===== src/rtl/pa_soc_dbus_arb_pkg.sv =====
// Shared types and widths for the two-master data-bus arbiter.
package pa_soc_dbus_arb_pkg;

  typedef enum logic [1:0] {
    ST_IDLE  = 2'd0,
    ST_ISSUE = 2'd1,
    ST_WAIT  = 2'd2,
    ST_DONE  = 2'd3
  } arb_state_e;

  localparam int LAT_CNT_W  = 3;
  localparam int LOCK_CNT_W = 8;

endpackage


===== src/rtl/pa_soc_dbus_arb_rr.sv =====
// Two-way round-robin picker with bounded lock retention; owns the priority
// pointer and the consecutive-retained-grant counter.
module pa_soc_arb_rr
  import pa_soc_dbus_arb_pkg::*;
#(
  parameter int LOCK_MAX = 16
) (
  input  logic       clk,
  input  logic       rst,
  input  logic [1:0] req,
  input  logic [1:0] lock,
  input  logic       done,
  input  logic       winner,
  output logic [1:0] pick
);

  logic                  ptr;
  logic [LOCK_CNT_W-1:0] lock_cnt;
  logic                  other;
  logic                  retain;

  assign other  = ~winner;
  assign retain = lock[winner] & req[winner] & (lock_cnt < LOCK_CNT_W'(LOCK_MAX));

  // NOTE: state registers use non-blocking assignments so every flop samples
  // pre-edge values regardless of statement order.
  always_ff @(posedge clk or posedge rst) begin
    if (rst) begin
      ptr      <= 1'b0;
      lock_cnt <= '0;
    end else if (done) begin
      if (retain) begin
        ptr      <= winner;
        lock_cnt <= req[other] ? lock_cnt + LOCK_CNT_W'(1) : '0;
      end else begin
        ptr      <= other;
        lock_cnt <= '0;
      end
    end
  end

  // NOTE: pick gets a default before the case so no path leaves it unassigned,
  // which would otherwise infer a latch.
  always_comb begin
    pick = 2'b00;
    case (req)
      2'b01:   pick = 2'b01;
      2'b10:   pick = 2'b10;
      2'b11:   pick = ptr ? 2'b10 : 2'b01;
      default: pick = 2'b00;
    endcase
  end

endmodule


===== src/rtl/pa_soc_dbus_arb.sv =====
// Shares the single slave data path between the core data port (m0) and a
// second master (m1): one slave strobe per request, read wait states, ready pulse.
module pa_soc_dbus_arb
  import pa_soc_dbus_arb_pkg::*;
#(
  parameter int ADDR_W   = 32,
  parameter int DATA_W   = 32,
  parameter int RD_LAT   = 1,
  parameter int LOCK_MAX = 16
) (
  input  logic              clk_i,
  input  logic              rst_i,
  input  logic              m0_req_i,
  input  logic              m0_lock_i,
  input  logic [ADDR_W-1:0] m0_addr_i,
  input  logic              m0_rd_i,
  input  logic              m0_we_i,
  input  logic [2:0]        m0_size_i,
  input  logic [DATA_W-1:0] m0_data_i,
  output logic [DATA_W-1:0] m0_data_o,
  output logic              m0_ready_o,
  input  logic              m1_req_i,
  input  logic              m1_lock_i,
  input  logic [ADDR_W-1:0] m1_addr_i,
  input  logic              m1_rd_i,
  input  logic              m1_we_i,
  input  logic [2:0]        m1_size_i,
  input  logic [DATA_W-1:0] m1_data_i,
  output logic [DATA_W-1:0] m1_data_o,
  output logic              m1_ready_o,
  output logic [ADDR_W-1:0] s_addr_o,
  output logic              s_rd_o,
  output logic              s_we_o,
  output logic [2:0]        s_size_o,
  output logic [DATA_W-1:0] s_data_o,
  input  logic [DATA_W-1:0] s_data_i,
  output logic [1:0]        gnt_o
);

  arb_state_e            state, state_nxt;
  logic                  win;   // 0 = m0, 1 = m1
  logic                  rd_q;  // a true read: rd without we
  logic                  we_q;
  logic [LAT_CNT_W-1:0]  lat_cnt;
  logic                  lat_last;
  logic [1:0]            pick;
  logic                  take;

  assign take     = (state == ST_IDLE) && (pick != 2'b00);
  assign lat_last = (lat_cnt == LAT_CNT_W'(RD_LAT - 1));

  pa_soc_arb_rr #(.LOCK_MAX(LOCK_MAX)) u_rr (
    .clk    (clk_i),
    .rst    (rst_i),
    .req    ({m1_req_i, m0_req_i}),
    .lock   ({m1_lock_i, m0_lock_i}),
    .done   (state == ST_DONE),
    .winner (win),
    .pick   (pick)
  );

  always_ff @(posedge clk_i or posedge rst_i) begin
    if (rst_i) state <= ST_IDLE;
    else       state <= state_nxt;
  end

  always_comb begin
    state_nxt = state;
    case (state)
      ST_IDLE:  if (take) state_nxt = ST_ISSUE;
      ST_ISSUE: state_nxt = rd_q ? ST_WAIT : ST_DONE;
      ST_WAIT:  if (lat_last) state_nxt = ST_DONE;
      ST_DONE:  state_nxt = ST_IDLE;
      default:  state_nxt = ST_IDLE;
    endcase
  end

  // NOTE: the field and read-data registers drive ports that must read 0 in
  // reset, so they are reset like control state rather than left free-running.
  always_ff @(posedge clk_i or posedge rst_i) begin
    if (rst_i) begin
      win       <= 1'b0;
      rd_q      <= 1'b0;
      we_q      <= 1'b0;
      s_addr_o  <= '0;
      s_size_o  <= '0;
      s_data_o  <= '0;
      lat_cnt   <= '0;
      m0_data_o <= '0;
      m1_data_o <= '0;
    end else begin
      if (take) begin
        win <= pick[1];
        if (pick[1]) begin
          s_addr_o <= m1_addr_i;
          s_size_o <= m1_size_i;
          s_data_o <= m1_data_i;
          rd_q     <= m1_rd_i & ~m1_we_i;
          we_q     <= m1_we_i;
        end else begin
          s_addr_o <= m0_addr_i;
          s_size_o <= m0_size_i;
          s_data_o <= m0_data_i;
          rd_q     <= m0_rd_i & ~m0_we_i;
          we_q     <= m0_we_i;
        end
      end
      if (state == ST_ISSUE) begin
        lat_cnt <= '0;
      end else if (state == ST_WAIT) begin
        lat_cnt <= lat_cnt + LAT_CNT_W'(1);
        if (lat_last) begin
          if (win) m1_data_o <= s_data_i;
          else     m0_data_o <= s_data_i;
        end
      end
    end
  end

  assign s_rd_o     = (state == ST_ISSUE) & rd_q;
  assign s_we_o     = (state == ST_ISSUE) & we_q;
  assign gnt_o      = (state == ST_IDLE) ? 2'b00 : {win, ~win};
  assign m0_ready_o = (state == ST_DONE) & ~win;
  assign m1_ready_o = (state == ST_DONE) & win;

endmodule

===== config.mk =====
export PLATFORM = ihp-sg13g2
export DESIGN_NAME = pa_soc_dbus_arb
export DESIGN_NICKNAME = d
export VERILOG_FILES = /design/src/rtl/pa_soc_dbus_arb_pkg.sv /design/src/rtl/pa_soc_dbus_arb_rr.sv /design/src/rtl/pa_soc_dbus_arb.sv
export SDC_FILE = /design/constraint.sdc
export NUM_CORES = 1
export LEC_CHECK = 0
export BUFFER_PORTS_ARGS = -buffer_cell sg13g2_buf_2
export CORE_MARGIN = 22
export CORE_UTILIZATION = 30
export DETAILED_ROUTE_END_ITERATION = 8
export PLACE_DENSITY = 0.65
export RECOVER_POWER = 25
export SLEW_MARGIN = 20
export SYNTH_ARGS = -nofsm -noshare
export SYNTH_HDL_FRONTEND = slang
export SYNTH_SLANG_ARGS = --single-unit

===== constraint.sdc =====
create_clock -name clk_i -period 3.44 [get_ports clk_i]
set_clock_uncertainty 0.05 [all_clocks]
set_input_delay 0.516 -clock clk_i [delete_from_list [all_inputs] [get_ports clk_i]]
set_output_delay 0.516 -clock clk_i [all_outputs]
set_load 0.01 [all_outputs]

==> metrics.csv, run 1 <==
stage;metric;value;unit
status;status;complete, but fails checks;
status;violations;fanout limit;
clocking;cts.repair.resized;0;
sta;fin_setup_tns;0;ns
yosys;syn_nets;623;
clocking;clk-insertion-delay-late;0.36;ns
global_route;grt_pass1_wl;42030;µm
pwr;finalPower;7.809;mW
critical_path;crit_slowest_cell;nor3_1;
critical_path;required;3.64;ns
yosys;yosys_most_used_dff;dfrbpq_1;
floorplanning;dieArea;59020;µm²
clocking;clockBufferDepth;3;
drt;wl_per_cell;34.29;µm
layout;area_growth;36.78;%
floorplanning;core;39060;µm²
critical_path;crit_path_start;lat_cnt[0];
layout;fin_nets;1014;
floorplanning;tap_cells;0;
global_route;grt_pass1_vias;5361;
placement;placed_area;14670;µm²
critical_path;path_cells;or3_1 > nor3_1 > buf_1 > buf_1 > mux2_1;
clocking;clk_pin_slew;0.03;ns
yosys;yosysSeqAreaShare;59.83;%
sta;timing.final.crit_period;1.738;ns
critical_path;crit_end;m0_data_o[6];
critical_path;worst_r2r_path_depth;5;
critical_path;crit_fanout;8;
pwr;vdd_drop_max;4.847;mV
clocking;cts_tree;built;
sta;fin_crit_sh;50.53;%
critical_path;path_common_cell;buf_1;
clocking;htree_levels;5;
layout;diodes;0;
critical_path;r2r_setup_slack;1.70;ns
layout;final_layout_size_suffix_gt1_share;42.89;%
drt;wl_metal4;301;µm
sta;tightest_slew;0.4916;ns
drt;vias;4798;
global_route;overflow;0;
drt;via_per_inst;5.638;
global_route;grt_antenna_before_repair;0;
layout;multi_input_area;4287;µm²
critical_path;cpPeakStageDelay;0.38;ns
floorplanning;fp-row-count;52;
placement;io_buffers;312;
run;cap_viol_max_count;0;
drt;dr.pass1.iters;8;
sta;finalMaxSlewViolations;0;
layout;fillCellCount;2321;
placement;dp_hpwl;23590;µm
global_route;grt_max_degree;17;
clocking;cts_setup_buffers;0;
yosys;synth_area;11870;µm²
layout;register_area;7103;µm²
yosys;ys_seq_elements;145;
drt;drtAntennaViolNets;0;
sta;finalHoldViolCount;0;
layout;post-route-util;41.58;%
yosys;yosysWarnings;1;
worst_hold_path;hp-class;flip-flop to flip-flop;
placement;gp_congestion;0.5861;
layout;stdcell_area;16240;µm²
pwr;pwr_density_cell;480.8;nW/µm²
yosys;synth_cells;447;
drt;routed_wl;29180;µm
yosys;ys_types;27;
pwr;power.leakage;1557;nW
yosys;synth_area_per_cell;26.56;µm²
clocking;holdBufCountCts;0;
drt;wl_metal3;13570;µm
critical_path;crit_path_end_kind;flip-flop;
drt;post-route-drc-count;0;
drt;drtIter0Drc;125;
floorplanning;start_util;30.40;%
critical_path;crit_path_start_kind;flip-flop;
floorplanning;die-height;242.9;µm
clocking;cts_root_buffer;buf_8;
critical_path;arrival;1.94;ns
clocking;cts_sinks;145;
sta;holdWs;0.2480;ns
sta;drv_fanout;1;
critical_path;r2r-start;lat_cnt[0];
sta;max_freq;575.3;MHz
clocking;cts_buffers;49;
sta;setup_viol;0;
floorplanning;fp.dieW;242.9;µm
critical_path;critical_path_class;flip-flop to flip-flop;
sta;maxSlewHeadroom;80.40;%
drt;wl_metal2;15310;µm
sta;rsz0062_at_grt;no;
floorplanning;pin_count;313;
critical_path;rr_endpoint;m0_data_o[6];
global_route;grt_usage;6.481;%
-- cells in the mapped netlist, types with 2 or more instances --
library cell    n  area [µm²]
nand2_1         7       50.80
dfrbpq_1      145        7103
nor2b_1         6       54.43
o21ai_1        12       108.9
mux2_2          2       39.92
and2_1          4       36.29
nor3_1          5       45.36
a21o_1          4       50.80
mux2_1        200        3629
a21oi_1         6       54.43
inv_1           6       32.66
buf_2          10       90.72
nand3_1         3       27.22
buf_8          12       283.0
buf_4           4       58.06
nor2_1          6       43.55
nand2b_1        5       45.36
-- sequential cells by signal, indices dropped and copies added, names as in the netlist, 2 cells and up --
register,cells
state,2
s_addr_o,32
lat_cnt,3
m1_data_o,32
m0_data_o,32
s_size_o,3
s_data_o,32
u_rr.lock_cnt,5
-- area by class of cell --
class / instances / share of cell area, %
flip-flops and latches: 145 / 43.74
repair buffers: 367 / 19.90
inverters: 6 / 0.2011
multi-input cells: 269 / 26.40
clock buffers: 49 / 9.262
clock inverters: 15 / 0.5027
-- worst min-delay path by stage --
stage	endpoint	startpoint	cells after the start	slack (ns)
5_1_grt	m1_data_o[7]	s_data_i[7]	2	0.25
3_3_place_gp	state[0]	rd_q	1	0.25
6_report	state[0]	rd_q	1	0.25
3_5_place_dp	state[0]	rd_q	1	0.24
4_1_cts	state[0]	rd_q	1	0.25
2_1_floorplan	state[0]	rd_q	1	0.22
-- per-layer routing --
| metal | vias to the layer above | share of wire (%) | GRT usage, % |
|---|---|---|---|
| Metal3 | 40 | 47 | 10.73 |
| Metal4 | 2 | 1.0 | 0 |
| Metal5 | - | 0.0069 | 0 |
| Metal1 | 2511 | - | - |
| Metal2 | 2245 | 52 | 15.72 |
-- worst max-delay path, delay by kind of cell, from the launching register on --
kind,cells,cell delay [ns]
flops,1,0.20
buf+inv,2,0.57
simple gates,2,0.58
mux,1,0.21
-- cell usage in the layout (no fill, tap or decap) --
| cell type | count |
|---|---|
| buf_2 | 313 |
| mux2_1 | 200 |
| dfrbpq_1 | 145 |
| buf_1 | 54 |
| buf_8 | 33 |
| inv_1 | 21 |
| buf_16 | 16 |
| o21ai_1 | 12 |
| nand2_1 | 8 |
| nor3_1 | 6 |
| nor2b_1 | 6 |
| a21oi_1 | 6 |
| nor2_1 | 6 |
| nand2b_1 | 5 |
| and2_1 | 4 |
| a21o_1 | 4 |
| nand3_1 | 3 |
| mux2_2 | 2 |
| nand2b_2 | 1 |
| or3_1 | 1 |
| nand3b_1 | 1 |
| nor4_1 | 1 |
| and3_1 | 1 |
| a22oi_1 | 1 |
| nand4_1 | 1 |
-- kinds of logic (layout without fill, tap and decap cells) --
| logic type | after synthesis | after routing | synth area share (%) |
|---|---|---|---|
| AO/OA/AOI/OAI | 23 | 23 | 1.895 |
| buffers and inverters | 33 | 437 | 3.973 |
| flip-flops | 145 | 145 | 59.83 |
| multiplexers | 202 | 202 | 30.90 |
| AND/OR/NAND/NOR | 44 | 44 | 3.408 |
-- through the flow --
step                      instances  worst slack (ns)
after floorplan                 447            0.1935
after global placement          787             1.419
after detailed placement        787             1.312
after CTS                       851             1.709
after global routing            851             1.500
final                           851             1.702
-- where the power goes --
group | internal (mW) | switching [mW]
clock network | 1.39 | 0.613
logic | 1.21 | 0.885
registers | 3.43 | 0.273
(Power assumes the default switching activity.)
==> run 2, diff against run 1 <==
--- a/config.mk
+++ b/config.mk
@@ -9,7 +9,7 @@
 export CORE_MARGIN = 22
 export CORE_UTILIZATION = 30
 export DETAILED_ROUTE_END_ITERATION = 8
-export PLACE_DENSITY = 0.65
+export PLACE_DENSITY = 0.63
 export RECOVER_POWER = 25
 export SLEW_MARGIN = 20
 export SYNTH_ARGS = -nofsm -noshare
==> constraint.sdc (replaced) <==
create_clock -name clk_i -period 1.69 [get_ports clk_i]
set_clock_uncertainty 0.05 [all_clocks]
set_input_delay 0.2535 -clock clk_i [delete_from_list [all_inputs] [get_ports clk_i]]
set_output_delay 0.2535 -clock clk_i [all_outputs]
set_load 0.01 [all_outputs]
==> metrics.csv, run 2 (synthesis gave the netlist of run 1 again) <==
stage;metric;value;unit;change
global_route;overflow;0;;unchanged
clocking;clk_pin_slew;0.03;ns;about the same
pwr;combPwrFrac;27.4;%;was 26.8%
drt;drtAntennaViolNets;0;;unchanged
placement;dp_hpwl;23890;µm;was 23590 µm
floorplanning;fp.dieW;242.9;µm;unchanged
drt;drtIter0Drc;167;;was 125
clocking;cts_sinks;145;;unchanged
drt;dr.pass1.iters;4;;was 8
placement;dp.cells;808;;was 787
floorplanning;tap_cells;0;;unchanged
global_route;grt_antenna_before_repair;0;;unchanged
critical_path;crit_slowest_cell;dfrbpq_1;;was nor3_1
sta;holdWs;0.03721;ns;was 0.2480 ns
placement;placed_area;14920;µm²;was 14670 µm²
clocking;clk-insertion-delay-late;0.36;ns;about the same
pwr;p_int;12.38;mW;was 6.036 mW
clocking;htree_levels;5;;unchanged
floorplanning;die-height;242.9;µm;unchanged
floorplanning;pin_count;313;;unchanged
pwr;pwr_density_cell;969.7;nW/µm²;was 480.8 nW/µm²
worst_hold_path;hp-class;input port to flip-flop;;was flip-flop to flip-flop
pwr;clkPwrFrac;25.3;%;was 25.7%
drt;routed_wl;29300;µm;was 29180 µm
layout;mostFrequentLayoutCell;buf_2;;unchanged
clocking;holdBufCountCts;0;;unchanged
floorplanning;core;39060;µm²;unchanged
layout;fin_nets;1035;;was 1014
drt;wl_per_cell;33.60;µm;was 34.29 µm
critical_path;crit_path_start_kind;flip-flop;;unchanged
critical_path;arrival;1.60;ns;was 1.94 ns
floorplanning;dieArea;59020;µm²;unchanged
critical_path;r2r_setup_slack;0.28;ns;was 1.70 ns
critical_path;required;1.88;ns;was 3.64 ns
layout;area_growth;38.92;%;was 36.78%
sta;rsz0062_at_grt;no;;unchanged
run;cap_viol_max_count;0;;unchanged
pwr;p_seq_share;47.3;%;was 47.5%
floorplanning;fp-row-count;52;;unchanged
pwr;power.leakage;1548;nW;was 1557 nW
global_route;grt_pass1_wl;42550;µm;was 42030 µm
sta;finalMaxSlewViolations;0;;unchanged
critical_path;critical_path_class;flip-flop to flip-flop;;unchanged
layout;stdcell_area;16490;µm²;was 16240 µm²
status;violations;fanout limit;;unchanged
critical_path;crit_fanout;8;;unchanged
sta;timing.final.crit_period;1.409;ns;was 1.738 ns
sta;drv_fanout;1;;unchanged
sta;fin_setup_tns;0;ns;unchanged
sta;maxSlewHeadroom;88.97;%;was 80.40%
global_route;grt_pass1_vias;5486;;was 5361
layout;final_layout_size_suffix_gt1_share;43.46;%;was 42.89%
sta;fin_crit_sh;83.37;%;was 50.53%
status;status;complete, but fails checks;;unchanged
pwr;vdd_drop_max;14.50;mV;was 4.847 mV
sta;max_freq;709.8;MHz;was 575.3 MHz
critical_path;path_cells;nor2_1 > nor2b_1 > buf_8 > buf_4 > buf_1 > mux2_1;;was or3_1 > nor3_1 > buf_1 > buf_1 > mux2_1
placement;post-place-ws;0.2694;ns;was 1.312 ns
critical_path;cpPeakStageDelay;0.24;ns;was 0.38 ns
placement;gp_congestion;0.5919;;was 0.5861
pwr;power_switching;3.613;mW;was 1.771 mW
placement;io_buffers;312;;unchanged
layout;multi_input_area;4298;µm²;was 4287 µm²
clocking;cts_tree;built;;unchanged
drt;post-route-drc-count;0;;unchanged
clocking;cts.repair.resized;0;;unchanged
global_route;grt_max_degree;17;;unchanged
clocking;clockBufferDepth;3;;unchanged
clocking;cts_buffers;49;;unchanged
pwr;finalPower;15.99;mW;was 7.809 mW
layout;final_cells;872;;was 851
layout;diodes;0;;unchanged
layout;fillCellCount;2298;;was 2321
global_route;grt_usage;6.526;%;was 6.481%
sta;tightest_slew;0.2767;ns;was 0.4916 ns
clocking;cts_setup_buffers;0;;unchanged
layout;mostFrequentLayoutCells;319 x buf_2, 200 x mux2_1, 145 x dfrbpq_1;;was 313 x buf_2, 200 x mux2_1, 145 x dfrbpq_1
drt;via_per_inst;5.467;;was 5.638
layout;post-route-util;42.23;%;was 41.58%
sta;fin_ws;0.2811;ns;was 1.702 ns
pwr;netSwitchingFraction;22.59;%;was 22.68%
critical_path;crit_path_end_kind;flip-flop;;unchanged
clocking;cts_root_buffer;buf_8;;unchanged
drt;vias;4767;;was 4798
layout;register_area;7103;µm²;unchanged
sta;setup_viol;0;;unchanged
sta;finalHoldViolCount;0;;unchanged
floorplanning;start_util;30.40;%;unchanged
==> run 2: critical path, delay by kind of cell (launching register included) <==
kind	cells	cell delay, ns
flops	1	0.24
buf+inv	3	0.43
simple gates	2	0.38
mux	1	0.19
==> run 2: worst paths after layout <==
kind                                   start  cells after the start               end
max in group asynchronous              rst_i                      4      s_addr_o[15]
worst min register to register          rd_q                      1          state[0]
worst min-delay path            s_data_i[12]                      2     m0_data_o[12]
worst max register to register      state[1]                      6      s_data_o[19]
min in group asynchronous              rst_i                      3  u_rr.lock_cnt[1]
worst max-delay path                state[1]                      6      s_data_o[19]
==> run 2: layer usage <==
layer   share of wire (%)  wire length [µm]  track usage, %
Metal5                  0                 0               0
Metal3                 46             13510           10.84
Metal4               0.96               280               0
Metal2                 53             15510           15.78
==> run 2: final cells by class <==
type | instances | area share (%)
Clock buffer | 49 | 9.119
Clock inverter | 15 | 0.4950
Inverter | 6 | 0.1980
Multi-Input combinational cell | 269 | 26.06
Sequential cell | 145 | 43.06
Timing Repair Buffer | 388 | 21.06
==> run 2: power groups by stage <==
stage | clock, mW | combinational (mW) | sequential, mW
6_report | 4.05 | 4.38 | 7.56
5_1_grt | 4.29 | 4.75 | 7.73
4_1_cts | 4.13 | 4.46 | 7.60
3_5_place_dp | 0 | 4.47 | 7.61
3_3_place_gp | 0 | 4.43 | 7.62
2_1_floorplan | 0 | 2.39 | 7.79
==> run 3, diff against run 2 <==
--- a/config.mk
+++ b/config.mk
@@ -9,7 +9,7 @@
 export CORE_MARGIN = 22
 export CORE_UTILIZATION = 30
 export DETAILED_ROUTE_END_ITERATION = 8
-export PLACE_DENSITY = 0.63
+export PLACE_DENSITY = 0.65
 export RECOVER_POWER = 25
 export SLEW_MARGIN = 20
 export SYNTH_ARGS = -nofsm -noshare
==> constraint.sdc (replaced) <==
create_clock -name clk_i -period 1.26 [get_ports clk_i]
set_clock_uncertainty 0.05 [all_clocks]
set_input_delay 0.189 -clock clk_i [delete_from_list [all_inputs] [get_ports clk_i]]
set_output_delay 0.189 -clock clk_i [all_outputs]
set_load 0.01 [all_outputs]
==> metrics.csv, run 3 (synthesis gave the netlist of run 1 again) <==
stage;metric;value;unit;change
critical_path;r2r_setup_slack;0.11;ns;was 0.28 ns
clocking;clockBufferDepth;3;;unchanged
clocking;clk-insertion-delay-late;0.36;ns;about the same
sta;fin_crit_sh;95.84;%;
sta;drv_fanout;1;;unchanged
placement;io_buffers;312;;unchanged
global_route;grt_max_degree;17;;unchanged
sta;tightest_slew;0.2371;ns;was 0.2767 ns
clocking;cts_buffers;49;;unchanged
layout;diodes;0;;unchanged
clocking;clk_pin_slew;0.03;ns;about the same
run;cap_viol_max_count;0;;unchanged
worst_hold_path;hp-class;input port to flip-flop;;unchanged
pwr;power.leakage;1513;nW;was 1548 nW
sta;rsz0062_at_grt;yes;;was no
sta;finalHoldViolCount;0;;unchanged
placement;post-place-ws;0.01236;ns;was 0.2694 ns
status;violations;fanout limit;;unchanged
clocking;cts_root_buffer;buf_8;;unchanged
floorplanning;die-height;242.9;µm;unchanged
placement;placed_area;15190;µm²;was 14920 µm²
critical_path;path_common_cell;buf_8;;
floorplanning;start_util;30.40;%;unchanged
global_route;grt_pass1_vias;5565;;was 5486
layout;stdcell_area;17460;µm²;was 16490 µm²
layout;final_layout_size_suffix_gt1_share;44.59;%;was 43.46%
placement;gp_congestion;0.5872;;was 0.5919
worst_hold_path;min_path_cells;3;;was 2
global_route;grt_usage;6.656;%;was 6.526%
critical_path;crit_slowest_cell;dfrbpq_2;;was dfrbpq_1
critical_path;rr_endpoint;s_data_o[23];;was s_data_o[19]
layout;mostFrequentLayoutCell;buf_2;;unchanged
drt;vias;4910;;was 4767
pwr;pwr_density_cell;1264;nW/µm²;was 969.7 nW/µm²
global_route;overflow;0;;unchanged
critical_path;critical_path_buf_inv_count;2;;was 3
sta;max_freq;828.1;MHz;
critical_path;r2r-start;state[1];;unchanged
critical_path;crit_path_start_kind;flip-flop;;unchanged
floorplanning;fp-row-count;52;;unchanged
floorplanning;fp.dieW;242.9;µm;unchanged
clocking;cts_tree;built;;unchanged
drt;routed_wl;30310;µm;was 29300 µm
layout;final_cells;915;;was 872
worst_hold_path;hold_end;s_data_o[12];;was m0_data_o[12]
drt;drtIter0Drc;143;;was 167
layout;fin_nets;1078;;was 1035
floorplanning;tap_cells;0;;unchanged
sta;maxSlewHeadroom;90.55;%;was 88.97%
critical_path;crit_fanout;5;;was 8
critical_path;crit_path_end_kind;output pin;;was flip-flop
status;status;complete, but fails checks;;unchanged
floorplanning;dieArea;59020;µm²;unchanged
layout;mostFrequentLayoutCells;317 x buf_2, 200 x mux2_1, 142 x dfrbpq_1;;was 319 x buf_2, 200 x mux2_1, 145 x dfrbpq_1
sta;timing.final.crit_period;1.208;ns;
pwr;vdd_drop_max;25.92;mV;was 14.50 mV
critical_path;arrival;0.97;ns;was 1.60 ns
critical_path;required;1.02;ns;was 1.88 ns
layout;area_growth;47.04;%;was 38.92%
critical_path;path_cells;buf_8 > nor2b_2 > and2_1 > buf_8;;was nor2_1 > nor2b_1 > buf_8 > buf_4 > buf_1 > mux2_1
clocking;cts_sinks;145;;unchanged
global_route;grt_antenna_before_repair;0;;unchanged
global_route;grt_pass1_wl;43300;µm;was 42550 µm
sta;fin_setup_tns;0;ns;unchanged
placement;dp_hpwl;24320;µm;was 23890 µm
sta;fin_ws;0.05238;ns;was 0.2811 ns
critical_path;critical_path_class;flip-flop to output pin;;was flip-flop to flip-flop
worst_hold_path;hold_start;m0_data_i[12];;was s_data_i[12]
placement;dp.cells;808;;unchanged
drt;post-route-drc-count;0;;unchanged
critical_path;crit_family;simple AND/OR/NAND/NOR gates;;was buffers and inverters
sta;setup_viol;0;;unchanged
critical_path;worst_r2r_path_depth;5;;was 6
drt;drtAntennaViolNets;0;;unchanged
drt;dr.pass1.iters;4;;unchanged
floorplanning;pin_count;313;;unchanged
sta;finalMaxSlewViolations;0;;unchanged
critical_path;cpPeakStageDelay;0.21;ns;was 0.24 ns
floorplanning;core;39060;µm²;unchanged
drt;wl_per_cell;33.12;µm;was 33.60 µm
drt;via_per_inst;5.366;;was 5.467
clocking;htree_levels;5;;unchanged
## run 3: cell types whose count changed in the layout (fill, tap and decap cells not counted), moves of 2 or more
cell           delta
dfrbpq_2          +3
buf_8            +19
buf_1            -11
buf_2             -2
buf_4             +5
dfrbpq_1          -3
dlygate4sd3_1    +32
## run 3: worst min-delay path: cells and delay by family
kind	cells	cell delay [ns]
multiplexers	2	0.16
buffers and inverters	1	0.05
## run 3: worst max path at each step
stage | end | slack [ns] | depth (start not counted) | from
floorplan | lat_cnt[0] | 0.18 | 1 | rst_i
detailed placement | s_data_o[0] | 0.01 | 7 | m0_req_i
finish | s_rd_o | 0.05 | 4 | state[0]
CTS | m0_ready_o | 0.006 | 4 | state[1]
global route | s_rd_o | -0.03 | 4 | state[0]
global placement | s_data_o[2] | 0.04 | 7 | m0_req_i
## run 3: through the flow
step / utilization, % / power (mW) / hold slack (ns)
floorplan: - / 13.65 / 0.2187
global placement: 38.90 / 16.43 / 0.2477
detailed placement: 38.90 / 16.50 / 0.2553
CTS: 44.40 / 22.13 / 0.02540
global route: 44.70 / 23.06 / 0.01841
finish: 44.70 / 22.07 / 0.05216
## run 3: per-layer routing
| layer | share of wire (%) | track usage, % | vias up | routed length, µm |
|---|---|---|---|---|
| Metal2 | 55 | 16.61 | 2251 | 16620 |
| Metal4 | 0.40 | 0 | 0 | 122 |
| Metal1 | - | - | 2636 | - |
| Metal5 | 0 | 0 | - | 0 |
| Metal3 | 45 | 10.66 | 23 | 13560 |
## run 3: area by class of cell
type / count / area, µm²
inverters: 6 / 32.66
repair buffers: 431 / 4420
clock inverters: 15 / 81.65
fillers: 2243 / 21600
clock buffers: 49 / 1504
flip-flops and latches: 145 / 7109
multi-input cells: 269 / 4311
## run 3: report_power, final
| group | internal (mW) | switching [mW] | total, mW |
|---|---|---|---|
| clock network | 3.79 | 1.64 | 5.43 |
| logic | 3.89 | 2.57 | 6.46 |
| registers | 9.39 | 0.791 | 10.2 |
## run 3: timing repair
item | 4_1_cts | 5_1_grt
endpoints found under the hold margin | 64 | 0
resized for setup | 9 | 7
setup endpoints to repair | 5 | 23
hold buffers | 32 | 0
pin swaps | 0 | 4
setup buffers | 1 | 10
